===== src/rtl/pipe_sequencer.sv =====
`default_nettype none
// ============================================================================
// Module   : pipe_sequencer
// Purpose  : Per-stage stall/flush control plus exception entry/return
//            sequencing (RUN -> DRAIN -> RUN). Optional performance counters
//            are enabled by defining PIPE_SEQ_PERF_CNT_EN.
// Revision : 1.0 - initial release
// ============================================================================
module pipe_sequencer #(
    parameter logic [29:0] EXP_VECTOR = 30'h0
) (
    input  logic        clk,
    input  logic        reset,
    input  logic        if_busy,
    input  logic        mem_busy,
    input  logic        ld_hazard,
    input  logic        mem_en,
    input  logic [29:0] mem_pc,
    input  logic [2:0]  mem_exp_code,
    input  logic [1:0]  mem_ctrl_op,
    input  logic        irq,
    input  logic        int_en,
    input  logic [29:0] epc_in,
    output logic        if_stall,
    output logic        id_stall,
    output logic        ex_stall,
    output logic        mem_stall,
    output logic        if_flush,
    output logic        id_flush,
    output logic        ex_flush,
    output logic        mem_flush,
    output logic [29:0] new_pc,
    output logic        epc_we,
    output logic [29:0] epc_out,
    output logic [2:0]  exp_cause,
    output logic        exp_pulse,
    output logic        exrt_pulse,
    output logic [31:0] stall_cnt,
    output logic [31:0] flush_cnt
);

    typedef enum logic [0:0] {
        RUN   = 1'b0,
        DRAIN = 1'b1
    } state_t;

    localparam logic [1:0] c_OP_EXRT = 2'd2;

    state_t      state_q, state_d;
    logic [2:0]  exp_cause_q, exp_cause_d;
    logic [29:0] new_pc_q, new_pc_d;
    logic [3:0]  stall_v, flush_v;

    logic take_exp, take_int, take_rt;
    assign take_exp = mem_en && (mem_exp_code != 3'd0);
    assign take_int = mem_en && irq && int_en;
    assign take_rt  = mem_en && (mem_ctrl_op == c_OP_EXRT);

    always_comb begin
        state_d     = state_q;
        exp_cause_d = exp_cause_q;
        new_pc_d    = new_pc_q;
        stall_v     = 4'b0000;
        flush_v     = 4'b0000;
        new_pc      = 30'h0;
        epc_we      = 1'b0;
        epc_out     = 30'h0;
        exp_pulse   = 1'b0;
        exrt_pulse  = 1'b0;
        // Outputs are forced quiet while reset is held, independent of inputs.
        if (reset) begin
            unique case (state_q)
                RUN: begin
                    if (!mem_busy && (take_exp || take_int)) begin
                        flush_v     = 4'b1111;
                        new_pc      = EXP_VECTOR;
                        new_pc_d    = EXP_VECTOR;
                        epc_we      = 1'b1;
                        epc_out     = mem_pc;
                        exp_pulse   = 1'b1;
                        exp_cause_d = take_exp ? mem_exp_code : 3'd1;
                        state_d     = DRAIN;
                    end else if (!mem_busy && take_rt) begin
                        flush_v    = 4'b1111;
                        new_pc     = epc_in;
                        new_pc_d   = epc_in;
                        exrt_pulse = 1'b1;
                        state_d    = DRAIN;
                    end else if (if_busy || mem_busy) begin
                        stall_v = 4'b1111;
                    end else if (ld_hazard) begin
                        stall_v = 4'b1000;
                        flush_v = 4'b0100;
                    end
                end
                DRAIN: begin
                    flush_v = 4'b1111;
                    new_pc  = new_pc_q;
                    state_d = RUN;
                end
                default: state_d = RUN;
            endcase
        end
    end

    assign {if_stall, id_stall, ex_stall, mem_stall} = stall_v;
    assign {if_flush, id_flush, ex_flush, mem_flush} = flush_v;
    assign exp_cause = exp_cause_q;

    always_ff @(posedge clk or negedge reset) begin
        if (!reset) begin
            state_q     <= RUN;
            exp_cause_q <= 3'd0;
            new_pc_q    <= 30'h0;
        end else begin
            state_q     <= state_d;
            exp_cause_q <= exp_cause_d;
            new_pc_q    <= new_pc_d;
        end
    end

`ifdef PIPE_SEQ_PERF_CNT_EN
    logic [31:0] stall_cnt_q, flush_cnt_q;

    always_ff @(posedge clk or negedge reset) begin
        if (!reset) begin
            stall_cnt_q <= 32'h0;
            flush_cnt_q <= 32'h0;
        end else begin
            if (|stall_v) stall_cnt_q <= stall_cnt_q + 32'd1;
            if (|flush_v) flush_cnt_q <= flush_cnt_q + 32'd1;
        end
    end

    assign stall_cnt = stall_cnt_q;
    assign flush_cnt = flush_cnt_q;
`else
    assign stall_cnt = 32'h0;
    assign flush_cnt = 32'h0;
`endif

endmodule
`default_nettype wire


===== config.mk =====
export PLATFORM = asap7
export DESIGN_NAME = pipe_sequencer
export DESIGN_NICKNAME = d
export VERILOG_FILES = /design/src/rtl/pipe_sequencer.sv
export SDC_FILE = /design/constraint.sdc
export NUM_CORES = 1
export LEC_CHECK = 0
export ABC_AREA = 1
export BUFFER_PORTS_ARGS = -buffer_cell BUFx2_ASAP7_75t_R
export CELL_PAD_IN_SITES_DETAIL_PLACEMENT = 1
export CELL_PAD_IN_SITES_GLOBAL_PLACEMENT = 2
export CORE_MARGIN = 1
export CORE_UTILIZATION = 27
export CORNER = BC
export DETAILED_ROUTE_END_ITERATION = 10
export GPL_TIMING_DRIVEN = 1
export PLACE_DENSITY_LB_ADDON = 0.12
export SLEW_MARGIN = 20
export SYNTH_ARGS = -nofsm -noshare
export SYNTH_HDL_FRONTEND = slang
export SYNTH_SLANG_ARGS = --single-unit
export TNS_END_PERCENT = 1

===== constraint.sdc =====
# times in ps, capacitances in fF
create_clock -name clk -period 410 [get_ports clk]
set_input_delay 61.5 -clock clk [delete_from_list [all_inputs] [get_ports clk]]
set_output_delay 61.5 -clock clk [all_outputs]
set_load 0.5 [all_outputs]

===== asap7_excerpts/config.mk =====
# From asap7/config.mk (excerpt)
# The design's config.mk overrides what is set with ?=.
export DONT_USE_CELLS          = *x1p*_ASAP7* *xp*_ASAP7*
export DONT_USE_CELLS          += SDF* ICG*
export IO_PLACER_H             ?= M4
export IO_PLACER_V             ?= M5
export PLACE_DENSITY ?= 0.60
export MIN_ROUTING_LAYER       ?= M2
export MIN_CLK_ROUTING_LAYER   ?= M4
export MAX_ROUTING_LAYER       ?= M7

===== asap7_excerpts/tech.lef =====
# From asap7/lef/asap7_tech_1x_201209.lef (excerpt)
LAYER M2
  TYPE ROUTING ;
  DIRECTION HORIZONTAL ;
  WIDTH 0.018 ;
  PITCH 0.045 0.036 ;
END M2
LAYER M3
  TYPE ROUTING ;
  DIRECTION VERTICAL ;
  PITCH 0.036 ;
  WIDTH 0.018 ;
END M3
LAYER M4
  TYPE ROUTING ;
  DIRECTION HORIZONTAL ;
  PITCH 0.048 ;
  WIDTH 0.024 ;
END M4
LAYER M5
  TYPE ROUTING ;
  DIRECTION VERTICAL ;
  PITCH 0.048 ;
  WIDTH 0.024 ;
END M5
LAYER M6
  TYPE ROUTING ;
  DIRECTION HORIZONTAL ;
  PITCH 0.064 ;
  WIDTH 0.032 ;
END M6
LAYER M7
  TYPE ROUTING ;
  DIRECTION VERTICAL ;
  PITCH 0.064 ;
  WIDTH 0.032 ;
  TYPE ROUTING ;
  DIRECTION VERTICAL ;
END M7
# From asap7/lef/asap7sc7p5t_28_R_1x_220121a.lef (excerpt)
SITE asap7sc7p5t
  CLASS CORE ;
  SIZE 0.054 BY 0.270 ;
END asap7sc7p5t

===== asap7_excerpts/setRC.tcl =====
# From asap7/setRC.tcl (excerpt)
# kohm/um and fF/um, for estimates until the routed wires are extracted.
set_layer_rc -layer M2 -resistance 4.62311E-02 -capacitance 1.84542E-01
set_layer_rc -layer M3 -resistance 3.63251E-02 -capacitance 1.53955E-01
set_layer_rc -layer M4 -resistance 2.03083E-02 -capacitance 1.89434E-01
set_layer_rc -layer M5 -resistance 1.93005E-02 -capacitance 1.71593E-01
set_layer_rc -layer M6 -resistance 1.18619E-02 -capacitance 1.76146E-01
set_layer_rc -layer M7 -resistance 1.25311E-02 -capacitance 1.47030E-01
set_wire_rc -signal -resistance 3.23151E-02 -capacitance 1.73323E-01
set_wire_rc -clock -resistance 5.13971E-02 -capacitance 1.44549E-01

===== asap7_excerpts/cells.lib =====
/* An excerpt, not the whole library; the values are those that the flow read. Cells: for some kinds
   of gate, the type with the most total area after synthesis (run 1). It also covers part of the
   worst setup path after synthesis (run 1). Delay tables are given for some arcs of that path, cut
   to the rows and columns near its slews and loads. Further tables are examples, with their first
   few index points only. All files have the units and conditions of the first. Other cells,
   attributes and tables are omitted. */
/* asap7/lib/NLDM/asap7sc7p5t_INVBUF_RVT_FF_nldm_220122.lib.gz */
library (asap7sc7p5t_INVBUF_RVT_FF_nldm_211120) {
  delay_model : table_lookup;
  capacitive_load_unit (1,ff);
  leakage_power_unit : "1pW";
  time_unit : "1ps";
  voltage_unit : "1V";
  input_threshold_pct_fall : 50;
  input_threshold_pct_rise : 50;
  nom_temperature : 0;
  nom_voltage : 0.77;
  output_threshold_pct_fall : 50;
  output_threshold_pct_rise : 50;
  slew_lower_threshold_pct_fall : 10;
  slew_lower_threshold_pct_rise : 10;
  slew_upper_threshold_pct_fall : 90;
  slew_upper_threshold_pct_rise : 90;
  operating_conditions (PVT_0P77V_0C) {
    process : 1;
    temperature : 0;
    voltage : 0.77;
  }
  lu_table_template (delay_template_7x7_x1) {
    variable_1 : input_net_transition;
    variable_2 : total_output_net_capacitance;
  }
  cell (BUFx2_ASAP7_75t_R) {
    area : 0.0729;
    leakage_power () {
      value : 86.9786;
    }
    pin (Y) {
      direction : output;
      function : "A";
    }
    pin (A) {
      direction : input;
      capacitance : 0.577042;
    }
  }
  cell (BUFx3_ASAP7_75t_R) {
    area : 0.08748;
    pin (Y) {
      direction : output;
      function : "A";
      timing () {
        related_pin : "A";
        timing_sense : positive_unate;
        timing_type : combinational;
        cell_rise (delay_template_7x7_x1) {
          index_1 ("10, 20, 40");
          index_2 ("2.88, 5.76, 11.52");
          values ( \
            "14.7776, 17.6644, 22.9715", \
            "17.495, 20.3944, 25.6585", \
            "21.1285, 24.0605, 29.4169" \
          );
        }
      }
    }
    pin (A) {
      direction : input;
      capacitance : 0.693513;
    }
  }
}
/* asap7/lib/NLDM/asap7sc7p5t_OA_RVT_FF_nldm_211120.lib.gz */
library (asap7sc7p5t_OA_RVT_FF_nldm_211120) {
  lu_table_template (delay_template_7x7_x1) {
    variable_1 : input_net_transition;
    variable_2 : total_output_net_capacitance;
  }
  cell (OAI21x1_ASAP7_75t_R) {
    area : 0.11664;
    leakage_power () {
      value : 91.5746;
    }
    pin (Y) {
      direction : output;
      function : "(!A1 * !A2) + (!B)";
      timing () {
        related_pin : "A2";
        timing_sense : negative_unate;
        timing_type : combinational;
        cell_fall (delay_template_7x7_x1) {
          index_1 ("20, 40");
          index_2 ("0.72, 1.44, 2.88");
          values ( \
            "8.36556, 10.1542, 13.3661", \
            "10.1684, 12.3779, 16.1787" \
          );
        }
      }
    }
    pin (A1) {
      direction : input;
      capacitance : 1.23921;
    }
    pin (A2) {
      direction : input;
      capacitance : 1.07892;
    }
    pin (B) {
      direction : input;
      capacitance : 1.37889;
    }
  }
}
/* asap7/lib/NLDM/asap7sc7p5t_SIMPLE_RVT_FF_nldm_211120.lib.gz */
library (asap7sc7p5t_SIMPLE_RVT_FF_nldm_250407) {
  lu_table_template (delay_template_7x7) {
    variable_1 : input_net_transition;
    variable_2 : total_output_net_capacitance;
  }
  power_lut_template (power_template_7x7) {
    variable_1 : input_transition_time;
    variable_2 : total_output_net_capacitance;
  }
  cell (AND2x2_ASAP7_75t_R) {
    area : 0.08748;
    pin (Y) {
      direction : output;
      function : "(A * B)";
      timing () {
        related_pin : "A";
        timing_sense : positive_unate;
        timing_type : combinational;
        cell_fall (delay_template_7x7) {
          index_1 ("20, 40, 80");
          index_2 ("2.88, 5.76");
          values ( \
            "22.0731, 25.917", \
            "27.4386, 31.3662", \
            "35.0937, 39.1746" \
          );
        }
      }
    }
    pin (A) {
      direction : input;
      capacitance : 0.565527;
    }
    pin (B) {
      direction : input;
      capacitance : 0.577011;
    }
  }
  cell (NAND2x1_ASAP7_75t_R) {
    area : 0.08748;
    cell_leakage_power : 73.0228;
    leakage_power () {
      value : 73.0228;
    }
    pin (Y) {
      direction : output;
      function : "(!A) + (!B)";
      internal_power () {
        related_pin : "B";
        rise_power (power_template_7x7) {
          index_1 ("5, 10");
          index_2 ("0.72, 1.44");
          values ( \
            "0.258992, 0.283162", \
            "0.236216, 0.257186" \
          );
        }
      }
    }
    pin (A) {
      direction : input;
      capacitance : 1.07898;
    }
    pin (B) {
      direction : input;
      capacitance : 1.08055;
    }
  }
  cell (NOR2x1_ASAP7_75t_R) {
    area : 0.08748;
    pin (Y) {
      direction : output;
      function : "(!A * !B)";
      timing () {
        related_pin : "A";
        timing_sense : negative_unate;
        timing_type : combinational;
        cell_fall (delay_template_7x7) {
          index_1 ("5, 10, 20");
          index_2 ("2.88, 5.76, 11.52");
          values ( \
            "12.1944, 18.948, 32.341", \
            "13.7406, 20.5226, 33.9263", \
            "16.8839, 23.7075, 37.1277" \
          );
        }
      }
    }
    pin (A) {
      direction : input;
      capacitance : 1.08944;
    }
    pin (B) {
      direction : input;
      capacitance : 1.10419;
    }
  }
}
/* asap7/lib/NLDM/asap7sc7p5t_SEQ_RVT_FF_nldm_220123.lib */
library (asap7sc7p5t_SEQ_RVT_FF_nldm_220123) {
  power_lut_template (passive_power_template_7x1) {
    variable_1 : input_transition_time;
  }
  cell (DFFASRHQNx1_ASAP7_75t_R) {
    area : 0.37908;
    leakage_power () {
      value : 190.671;
    }
    pin (QN) {
      direction : output;
      function : "IQN";
    }
    pin (CLK) {
      direction : input;
      capacitance : 0.503152;
      internal_power () {
        when : "(!D * !RESETN * !SETN * !QN)";
        rise_power (passive_power_template_7x1) {
          index_1 ("5, 10");
          values ( \
            "0.3345, 0.32966" \
          );
        }
      }
    }
    pin (D) {
      direction : input;
      capacitance : 0.623429;
    }
    pin (RESETN) {
      direction : input;
      capacitance : 0.802909;
    }
    pin (SETN) {
      direction : input;
      capacitance : 1.16446;
    }
    ff (IQN,IQNN) {
      clear : "!SETN";
      clocked_on : "CLK";
      next_state : "!D";
      preset : "!RESETN";
    }
  }
}

# == Cells and area after synthesis (run 1), for the excerpt's cell types ==
# synth_cell_usage
cell_type,count,total_area_um2
DFFASRHQNx1,34,12.889
NAND2x1,98,8.573
OAI21x1,65,7.582
BUFx2,82,5.978
NOR2x1,36,3.149
BUFx3,13,1.137
AND2x2,4,0.350
types not in the excerpt (10),112,6.984
total,444,46.641

# == Slew, load and delay along the worst setup path after synthesis (run 1) ==
# OpenSTA, ideal clock, no wires.
# synth_launch
path_kind,input port to output port
port_arrival_ps,61.5
# synth_path_arcs
cell_type,pins,edges,input_transition_ps,load_fF,arc_delay_ps
INVx1,A->Y,rise->fall,0.0,2.22,6.6
NAND2x2,B->Y,fall->rise,11.5,3.35,11.2
NOR2x1,A->Y,rise->fall,14.4,4.27,18.4
AND2x2,A->Y,fall->fall,26.1,3.16,24.1
NAND2x1,B->Y,fall->rise,11.7,2.76,14.2
BUFx3,A->Y,rise->rise,21.7,10.78,25.3
OAI21x1,A2->Y,rise->fall,24.7,0.50,8.2
# synth_path_end
arrival_ps,169.4
required_time_ps,348.5
path_slack_ps,179.1

==> impl_results.md, run 1 <==
- CTS Buffer Depth: 2
- Placed cell count: 699
- Worst Path Arrival: 277 ps
- Clk sinks: 34
- Pwr dens: 7076 mW/mm²
- Synth Cell Area: 46.64 µm²
- GRT Util Overall: 0.06642
- Core Region: 169.4 µm²
- Starting DRT DRC Count: 30
- Ant diodes: 0
- Startpoint types: flip-flop
- TritonRoute pass-1 iters: 2
- Starting Density: 0.2754
- Routed Wire Length: 1270 µm
- Area taken by multi-input logic gates: 23.43 µm²
- Reg clk slew, reported paths: 15 ps
- Hold Buf Count CTS: 0
- H-Tree Depth: 2
- Critical Path End Type: output pin
- Mapped Cells: 444
- Max incr delay on CP: ~63 ps
- IO buf count: approximately 150
- Synth Warn #: 1
- Pin count of the biggest net entering global routing: 37
- Remaining DRCs: 0
- Wire per inst: 1.796 µm
- Post-CTS Setup Inserts: 0
- Max-slew violations: 0
- DP HPWL: 1013 µm
- Die ar.: around 230 µm²
- Clock root buffer: BUFx4
- Worst rel slew slack: 0.6337
- Distinct cells, synth: 17
- Maximum VDD drop: 1688 µV
- Outcome: completed
- Worst Clk Skew: 1.656 ps
- Final Critical Period: between 300 and 400 ps
- Crit share post-route: 0.8260
- Register cell area after layout: 12.89 µm²
- Vias in the first global route: 3951
- Slew @ Worst Pin: ~120 ps
- Synth Area per Inst: 0.1050 µm²
- Sequential area share after synthesis: 0.2763
- Cell breakdown of the critical path: NAND2x1 > INVx2 > AND2x2 > NAND2x1 > BUFx3 > OAI21x1 > BUFx2
- Via density: 5.436
- Yosys reg bits: 34
- FILL cells: 1147
- Layout cell share with drive strength beyond 1: 0.2815
- RSZ-0062 raised after global routing: false
- GPL Wtd Cong: 0.5151
- Die Span Y: approximately 15 µm
- Worst Path Required: 349 ps
- Final cell count without fillers: 707
- Crit-path most repeated cell: NAND2x1
- Static leakage power: 0.03110 µW
- Slowest CP cell: DFFASRHQNx1
- Routed vias: 3843
- Setup_tns: 0 ps
- Hold crit path type: in -> async
- Fin nets: 683
- Die Wd: 15.14 µm
- Total CTS buffers: 5
- Final setup vio count: 0
- Crit-path max FO: 33
- CTS tree: built
- GR Overflow Total: 0
- Fmax: 2953 MHz
- Area Growth Syn to Fin: 26.95%
- IO Count: 211
- CTS-repair resized insts: 0
- WS Path Type: reg -> out
- First-pass GRT wire length: 1949 µm
- Fin. Hold Viols: 0
- Worst-Skew Late Latency: roughly 40 ps
- FP Rows: 48
- Post-route ant nets: 0
- Max-cap violations: 0
## layout make-up
class | instances | share of cell area
Clock buffer | 8 | 0.01674
Sequential cell | 34 | 0.2177
Inverter | 71 | 0.05270
Tap cell | 96 | 0.04728
Tie cell | 98 | 0.07240
Timing Repair Buffer | 158 | 0.1975
Multi-Input combinational cell | 242 | 0.3957
## cell usage in the layout, fill, tap and decap left out
cell	Yosys	final
BUFx2	82	147
NAND2x1	98	98
INVx1	70	70
OAI21x1	65	65
TIELOx1	1	64
NOR2x1	36	36
DFFASRHQNx1	34	34
TIEHIx1	1	34
AND3x1	30	30
BUFx3	13	12
AOI21x1	5	5
BUFx4	0	5
AND2x2	4	4
NAND2x2	1	1
AOI211x1	1	1
INVx2	1	1
NOR3x1	1	1
OR3x1	1	1
BUFx12	0	1
BUFx8	0	1
## metrics by stage
step | hold WS (ps) | power, µW | setup WS, ps | util | instance area, µm²
floorplan | 36.96 | 290.7 | 179.1 | - | 50.84
global placement | 38.36 | 320.2 | 108.4 | 0.3438 | 58.22
detailed placement | 38.79 | 320.7 | 107.1 | 0.3438 | 58.22
CTS | 39.42 | 423.0 | 66.95 | 0.3496 | 59.21
global route | 40.66 | 437.5 | 57.32 | 0.3496 | 59.21
finish | 36.56 | 418.9 | 71.36 | 0.3496 | 59.21
## final timing paths
path                       slack [ps]  cells after the start           end          from
max                                71                      7     new_pc[2]       state_q
min                                37                      2  new_pc_q[12]         reset
max reg2reg                       155                      6   new_pc_q[5]       state_q
min reg2reg                        39                      1  exp_cause[2]  exp_cause[2]
max in group asynchronous         341                      2   new_pc_q[5]         reset
min in group clk                   39                      1  exp_cause[2]  exp_cause[2]
## synthesized netlist by cell type
cell type	count	area share
NOR2x1	36	0.068
NOR3x1	1	0.0034
TIELOx1	1	0.00094
NAND2x2	1	0.0031
OR3x1	1	0.0019
DFFASRHQNx1	34	0.28
AND3x1	30	0.056
NAND2x1	98	0.18
TIEHIx1	1	0.00094
INVx1	70	0.066
BUFx2	82	0.13
BUFx3	13	0.024
INVx2	1	0.0013
AOI21x1	5	0.013
AND2x2	4	0.0075
AOI211x1	1	0.0038
OAI21x1	65	0.16
## routing by layer
layer  vias to the layer above  part of all wire  GRT usage  wire (µm)
M7                           -                 0          0          0
M6                           0                 0          0          0
M5                           0              0.11    0.03571        135
M4                         150             0.073    0.02547         93
M1                        1501                 -          -          -
M2                        1944              0.38     0.1399        483
M3                         248              0.44     0.1254        559
## power by group
group          switching, µW  internal, µW
clock network           42.2          59.5
registers               10.5           141
logic                    101          64.9
total                    154           265
## worst max-delay path: cells and delay by family (launching register included)
kind | cells | cell delay [ps]
flops | 1 | 63
buf+inv | 3 | 86
compound gates | 1 | 11
simple gates | 3 | 70
## kinds of logic after synthesis
kind of cell,share of synthesized area
other,0.001876
and+or+nand+nor,0.3235
buffers and inverters,0.2194
DFF,0.2763
AOI/OAI and AO/OA,0.1788
## state kept, by name (all words and copies together) (netlist names)
| register | flops |
|---|---|
| new_pc_q | 30 |
| exp_cause | 3 |
| state_q | 1 |
(Power assumes the default switching activity.)
==> run 2, diff against run 1 <==
--- a/config.mk
+++ b/config.mk
@@ -10,7 +10,7 @@
 export CELL_PAD_IN_SITES_DETAIL_PLACEMENT = 1
 export CELL_PAD_IN_SITES_GLOBAL_PLACEMENT = 2
 export CORE_MARGIN = 1
-export CORE_UTILIZATION = 27
+export CORE_UTILIZATION = 25
 export CORNER = BC
 export DETAILED_ROUTE_END_ITERATION = 10
 export GPL_TIMING_DRIVEN = 1
==> constraint.sdc (replaced) <==
# times in ps, capacitances in fF
create_clock -name clk -period 350 [get_ports clk]
set_input_delay 52.5 -clock clk [delete_from_list [all_inputs] [get_ports clk]]
set_output_delay 52.5 -clock clk [all_outputs]
set_load 0.5 [all_outputs]
==> run 2 against run 1 <==
- clock skew up 0.74 ps
- core utilization is 2.7 points lower
- first-iteration DRC count increased by 30%
- hold slack worse by 34 ps
- via count grew 0.52%
- critical endpoint is now mem_stall
- largest cell class unchanged
==> impl_results.md, run 2 (synthesis gave the netlist of run 1 again) <==
- Outcome: completed
- Most frequent cells in the layout: BUFx2 (146), NAND2x1 (98), INVx1 (70)
- Critical Path End Type: output pin
- Slowest CP cell: DFFASRHQNx1
- Fin nets: 682 (-0.15%)
- Max-cap violations: 0 (unchanged)
- Reg2Reg Depth: 7 (+1)
- Worst Clk Skew: 2.396 ps (+0.7409 ps)
- Remaining DRCs: 0 (unchanged)
- Worst-Skew Late Latency: 42 ps (about the same)
- GRT Util Overall: 0.06386 (-0.002554)
- Die Wd: 15.66 µm (+3.4%)
- Reg-to-Reg Start: state_q
- Largest Register: new_pc_q
- Pin count of the biggest net entering global routing: 35 (-5.4%)
- Most common cell after layout, fill and taps aside: BUFx2
- Hold Buf Count CTS: 0 (unchanged)
- Max-slew violations: 0 (unchanged)
- RSZ-0062 raised after global routing: false
- Starting DRT DRC Count: 39 (+30%)
- Max FFs per register: 30 (unchanged)
- Ant diodes: 0 (unchanged)
- WS Path Type: reg -> out
- FP Rows: 50 (+4.2%)
- Fin. Hold Viols: 0 (unchanged)
- TritonRoute pass-1 iters: 3 (+1)
- Core Region: 183.7 µm² (+8.5%)
- Final cell count without fillers: 710 (+0.42%)
- Setup_tns: 0 ps (unchanged)
- Worst rel slew slack: 0.6675 (+0.03380)
- Final setup vio count: 0 (unchanged)
- Via density: 5.441 (about the same)
- Fmax: approximately 3600 MHz
- Clk sinks: 34 (unchanged)
- Worst Path Arrival: 227 ps (-50 ps)
- Routed vias: 3863 (+0.52%)
- Hold crit path type: in -> async
- First-pass GRT wire length: 2023 µm (+3.8%)
- Pwr dens: 8326 mW/mm² (+18%)
- GR Overflow Total: 0 (unchanged)
- Crit-path most repeated cell: NAND2x1
- Slew @ Worst Pin: 106.4 ps (-10.82 ps)
- Routed Wire Length: 1296 µm (+2.0%)
- CTS tree: built
- CTS Buffer Depth: 2 (unchanged)
- IO buf count: 146 (unchanged)
- H-Tree Depth: 2 (unchanged)
- Maximum VDD drop: 1842 µV (+9.1%)
- Final Critical Period: 279.8 ps
- Cell breakdown of the critical path: NAND2x1 > INVx2 > BUFx3 > NAND2x1 > NOR2x1 > BUFx2
- R2R setup slack: 117 ps (-39 ps)
- Post-CTS Setup Inserts: 0 (unchanged)
- Worst Setup SP: state_q
- Die ar.: 245.2 µm² (+6.9%)
- Reg clk slew, reported paths: 18 ps (+2 ps)
- CTS-repair resized insts: 0 (unchanged)
- Crit share post-route: 0.7996
- Clock root buffer: BUFx4
- Total CTS buffers: 5 (unchanged)
- Max incr delay on CP: 61 ps (-2 ps)
- Worst Path Required: 298 ps (-51 ps)
- GPL Wtd Cong: 0.5377 (+4.4%)
- Startpoint types: flip-flop
- Post-route ant nets: 0 (unchanged)
- DP HPWL: 1005 µm (-0.86%)
- Die Span Y: 15.66 µm (+3.4%)
- Layout cell share with drive strength beyond 1: 0.2803 (-0.001178)
- Static leakage power: 0.03098 µW (-0.36%)
- Placed cell count: 702 (+0.43%)
- IO Count: 211 (unchanged)
- Area Growth Syn to Fin: 27.04% (about the same)
- Vias in the first global route: 4111 (+4.0%)
- Wire per inst: 1.825 µm (+1.6%)
- Crit-path max FO: 32 (-3.0%)
- Starting Density: 0.2539 (-0.02151)
-- run 2: path summary, 6_finish.rpt --
path | to
min in group clk | state_q
worst max register to register | new_pc_q[8]
max in group asynchronous | exp_cause[1]
worst max-delay path | mem_stall
worst min register to register | exp_cause[2]
worst min-delay path | state_q
-- run 2: metal layers --
| metal | GRT usage | routed length, µm |
|---|---|---|
| M2 | 0.1281 | 476 |
| M3 | 0.1235 | 567 |
| M4 | 0.02705 | 108 |
| M5 | 0.03498 | 143 |
| M6 | 0 | 0 |
| M7 | 0 | 0 |
-- run 2: cell type report --
class / instances / area [µm²]
Tie cell: 98 / 4.287
Fill cell: 1218 / 124.5
Clock inverter: 1 / 0.08748
Tap cell: 100 / 2.916
Multi-Input combinational cell: 242 / 23.43
Inverter: 71 / 3.120
Clock buffer: 7 / 0.9185
Timing Repair Buffer: 157 / 11.61
Sequential cell: 34 / 12.89
-- run 2: critical path: cells and delay by family (launching register included) --
family / cells / cell delay, ps
flops: 1 / 61
simple gates: 3 / 67
buf+inv: 3 / 55
-- run 2: power by group --
| part | switching [µW] | total [µW] | internal [µW] |
|---|---|---|---|
| Clock | 54.1 | 122 | 67.9 |
| Combinational | 118 | 194 | 76.2 |
| Sequential | 12.0 | 177 | 165 |
| Total | 184 | 493 | 309 |
-- run 2: through the flow --
step	cell area (µm²)	util	hold WS (ps)	setup WS [ps]	total power [µW]
5_1_grt	59.25	0.3225	1.093	58.22	515.8
2_1_floorplan	50.84	-	35.60	137.1	340.5
3_5_place_dp	58.25	0.3171	38.57	96.14	375.1
4_1_cts	59.25	0.3225	2.085	65.59	498.7
3_3_place_gp	58.25	0.3171	38.21	98.21	373.3
6_report	59.25	0.3225	2.758	70.16	493.3
==> run 3, diff against run 2 <==
--- a/config.mk
+++ b/config.mk
@@ -10,7 +10,7 @@
 export CELL_PAD_IN_SITES_DETAIL_PLACEMENT = 1
 export CELL_PAD_IN_SITES_GLOBAL_PLACEMENT = 2
 export CORE_MARGIN = 1
-export CORE_UTILIZATION = 25
+export CORE_UTILIZATION = 23
 export CORNER = BC
 export DETAILED_ROUTE_END_ITERATION = 10
 export GPL_TIMING_DRIVEN = 1
==> constraint.sdc (replaced) <==
# times in ps, capacitances in fF
create_clock -name clk -period 240 [get_ports clk]
set_input_delay 36 -clock clk [delete_from_list [all_inputs] [get_ports clk]]
set_output_delay 36 -clock clk [all_outputs]
set_load 0.5 [all_outputs]
==> run 3 against run 2 <==
- first-iteration DRC count shrank 5.1%
- core utilization is 1.8 points lower
- critical path type unchanged
- clock power increased by 46%
- critical path depth up 1
==> impl_results.md, run 3 (synthesis gave the netlist of run 1 again) <==
- Outcome: completed
- H-Tree Depth: 2 (unchanged)
- Clock share of power: 0.245 (-0.002)
- Startpoint types: flip-flop
- Clock root buffer: BUFx4
- TritonRoute pass-1 iters: 2 (-1)
- Pin count of the biggest net entering global routing: 39 (+11%)
- Most frequent cells in the layout: BUFx2 (146), NAND2x1 (96), INVx1 (70)
- Crit-path max FO: 14 (-56%)
- Finished Cell Area: 60.68 µm² (+2.4%)
- Max-slew violations: 0 (unchanged)
- Internal: 462.2 µW (+50%)
- Via density: 5.341 (-1.8%)
- Final setup vio count: 0 (unchanged)
- Setup_tns: 0 ps (unchanged)
- Core Region: 199.4 µm² (+8.5%)
- Area taken by multi-input logic gates: 23.61 µm² (+0.75%)
- Total CTS buffers: 5 (unchanged)
- FILL cells: 1304 (+7.1%)
- Final Hold Slack: 5.454 ps (+2.696 ps)
- Max FFs per register: 30 (unchanged)
- Power Total: 727.2 µW (+47%)
- GR Overflow Total: 0 (unchanged)
- Comb power frac: 0.401 (+0.007)
- Post-route ant nets: 0 (unchanged)
- Switch share: 0.3644 (-0.009057)
- Largest Register: new_pc_q
- First-pass GRT wire length: 2059 µm (+1.8%)
- Clk sinks: 34 (unchanged)
- Die ar.: 263.7 µm² (+7.6%)
- Max incr delay on CP: 46 ps (-15 ps)
- Reg clk slew, reported paths: 16 ps (-2 ps)
- R2R setup slack: 57 ps (-60 ps)
- Static leakage power: 0.03279 µW (+5.8%)
- Routed vias: 3856 (-0.18%)
- Crit share post-route: 0.9588
- Register cell area after layout: 12.89 µm² (unchanged)
- Maximum VDD drop: 3094 µV (+68%)
- RSZ-0062 raised after global routing: false
- IO Count: 211 (unchanged)
- CTS Buffer Depth: 2 (unchanged)
- Max-cap violations: 0 (unchanged)
- Fin. Hold Viols: 0 (unchanged)
- Cell breakdown of the critical path: NAND2x1 > INVx2 > AND2x4 > NAND2x2 > BUFx6f > OAI21x1 > BUFx2
- Worst Setup SP: state_q
- Starting DRT DRC Count: 37 (-5.1%)
- Placed cell count: 712 (+1.4%)
- Ant diodes: 0 (unchanged)
- Worst Path Arrival: 194 ps (-33 ps)
- Worst Clk Skew: 1.390 ps (-1.006 ps)
- GRT Util Overall: 0.06081 (-0.003059)
- Critical Path End Type: output pin
- Slew @ Worst Pin: 104.7 ps (-1.660 ps)
- DP HPWL: 1067 µm (+6.2%)
- Die Span Y: 16.24 µm (+3.7%)
- Wire per inst: 1.848 µm (+1.2%)
- Layout cell share with drive strength beyond 1: 0.2929 (+0.01255)
- WS Path Type: reg -> out
- Vias in the first global route: 4136 (+0.61%)
- Slowest CP cell: DFFASRHQNx1
- FP Rows: 52 (+4.0%)
- Area Growth Syn to Fin: 30.10%
- Worst Path Required: 204 ps (-93 ps)
- Starting Density: 0.2339 (-0.01998)
- Routed Wire Length: 1334 µm (+2.9%)
- Worst rel slew slack: 0.6727 (+0.005185)
- Hold crit path type: in -> async
- Placed inst area: 59.12 µm² (+1.5%)
- Die Wd: 16.24 µm (+3.7%)
- GPL Wtd Cong: 0.5337 (-0.74%)
- Fmax: 4346 MHz
- Worst-Skew Late Latency: 40 ps (-2 ps)
- Sequential share of power: 0.355 (-0.004)
- IO buf count: 146 (unchanged)
- Pwr dens: 11980 mW/mm² (+44%)
- Final Critical Period: 230.1 ps
- CTS tree: built
- Reg-to-Reg Start: state_q
- Fin nets: 690 (+1.2%)
- Final cell count without fillers: 722 (+1.7%)
- Remaining DRCs: 0 (unchanged)
- Most common cell after layout, fill and taps aside: BUFx2
- Switch Pwr: 265.0 µW (+44%)
- Hold Buf Count CTS: 0 (unchanged)
run 3: changes by cell type in the layout (fill, tap and decap cells not counted), sizes merged:
| cell | before | now |
|---|---|---|
| BUF | 164 | 173 |
| INV | 72 | 71 |
run 3: repair_timing:
action                                 4_1_cts  5_1_grt
setup buffers                                0        1
endpoints found under the hold margin        0        0
pin swaps                                    0        1
setup endpoints to repair                   25       35
gates resized for setup                      3        9
cloned                                       0        1
run 3: path summary, 6_finish.rpt:
path,to,depth (start not counted)
max,new_pc[13],7
min,exp_cause[2],2
max reg2reg,new_pc_q[12],6
min reg2reg,exp_cause[0],1
max in group asynchronous,new_pc_q[26],2
min in group clk,new_pc_q[26],5
run 3: layout make-up:
type / count / share of cell area
timing repair buffer: 165 / 0.2095
tap: 104 / 0.04998
tie: 98 / 0.07064
multi-input combinational: 242 / 0.3890
sequential: 34 / 0.2124
inverter: 71 / 0.05142
clock buffer: 8 / 0.01706
run 3: layer usage:
layer | GRT usage | wire length, µm | up-vias
M7 | 0 | 0 | -
M6 | 0 | 0 | 0
M5 | 0.03289 | 137 | 0
M4 | 0.02510 | 104 | 152
M3 | 0.1205 | 619 | 243
M2 | 0.1194 | 472 | 1946
M1 | - | - | 1515
run 3: metrics by stage:
step,utilization,setup slack [ps]
after floorplan,-,54.82
after global placement,0.2965,26.15
after detailed placement,0.2965,22.88
after CTS,0.3020,-1.499
after global routing,0.3043,0.4682
final,0.3043,9.879
run 3: critical path: cells and delay by family (launching register included):
| kind | cells | cell delay, ps |
|---|---|---|
| buffers and inverters | 3 | 45 |
| AOI/OAI and AO/OA | 1 | 9 |
| and+or+nand+nor | 3 | 45 |
| DFF | 1 | 46 |
run 3: power by group through the flow:
stage / clock network, µW / registers (µW) / logic (µW)
global placement: 0 / 263 / 290
finish: 178 / 258 / 291
CTS: 184 / 258 / 293
detailed placement: 0 / 263 / 291
floorplan: 0 / 260 / 236
global route: 190 / 260 / 312
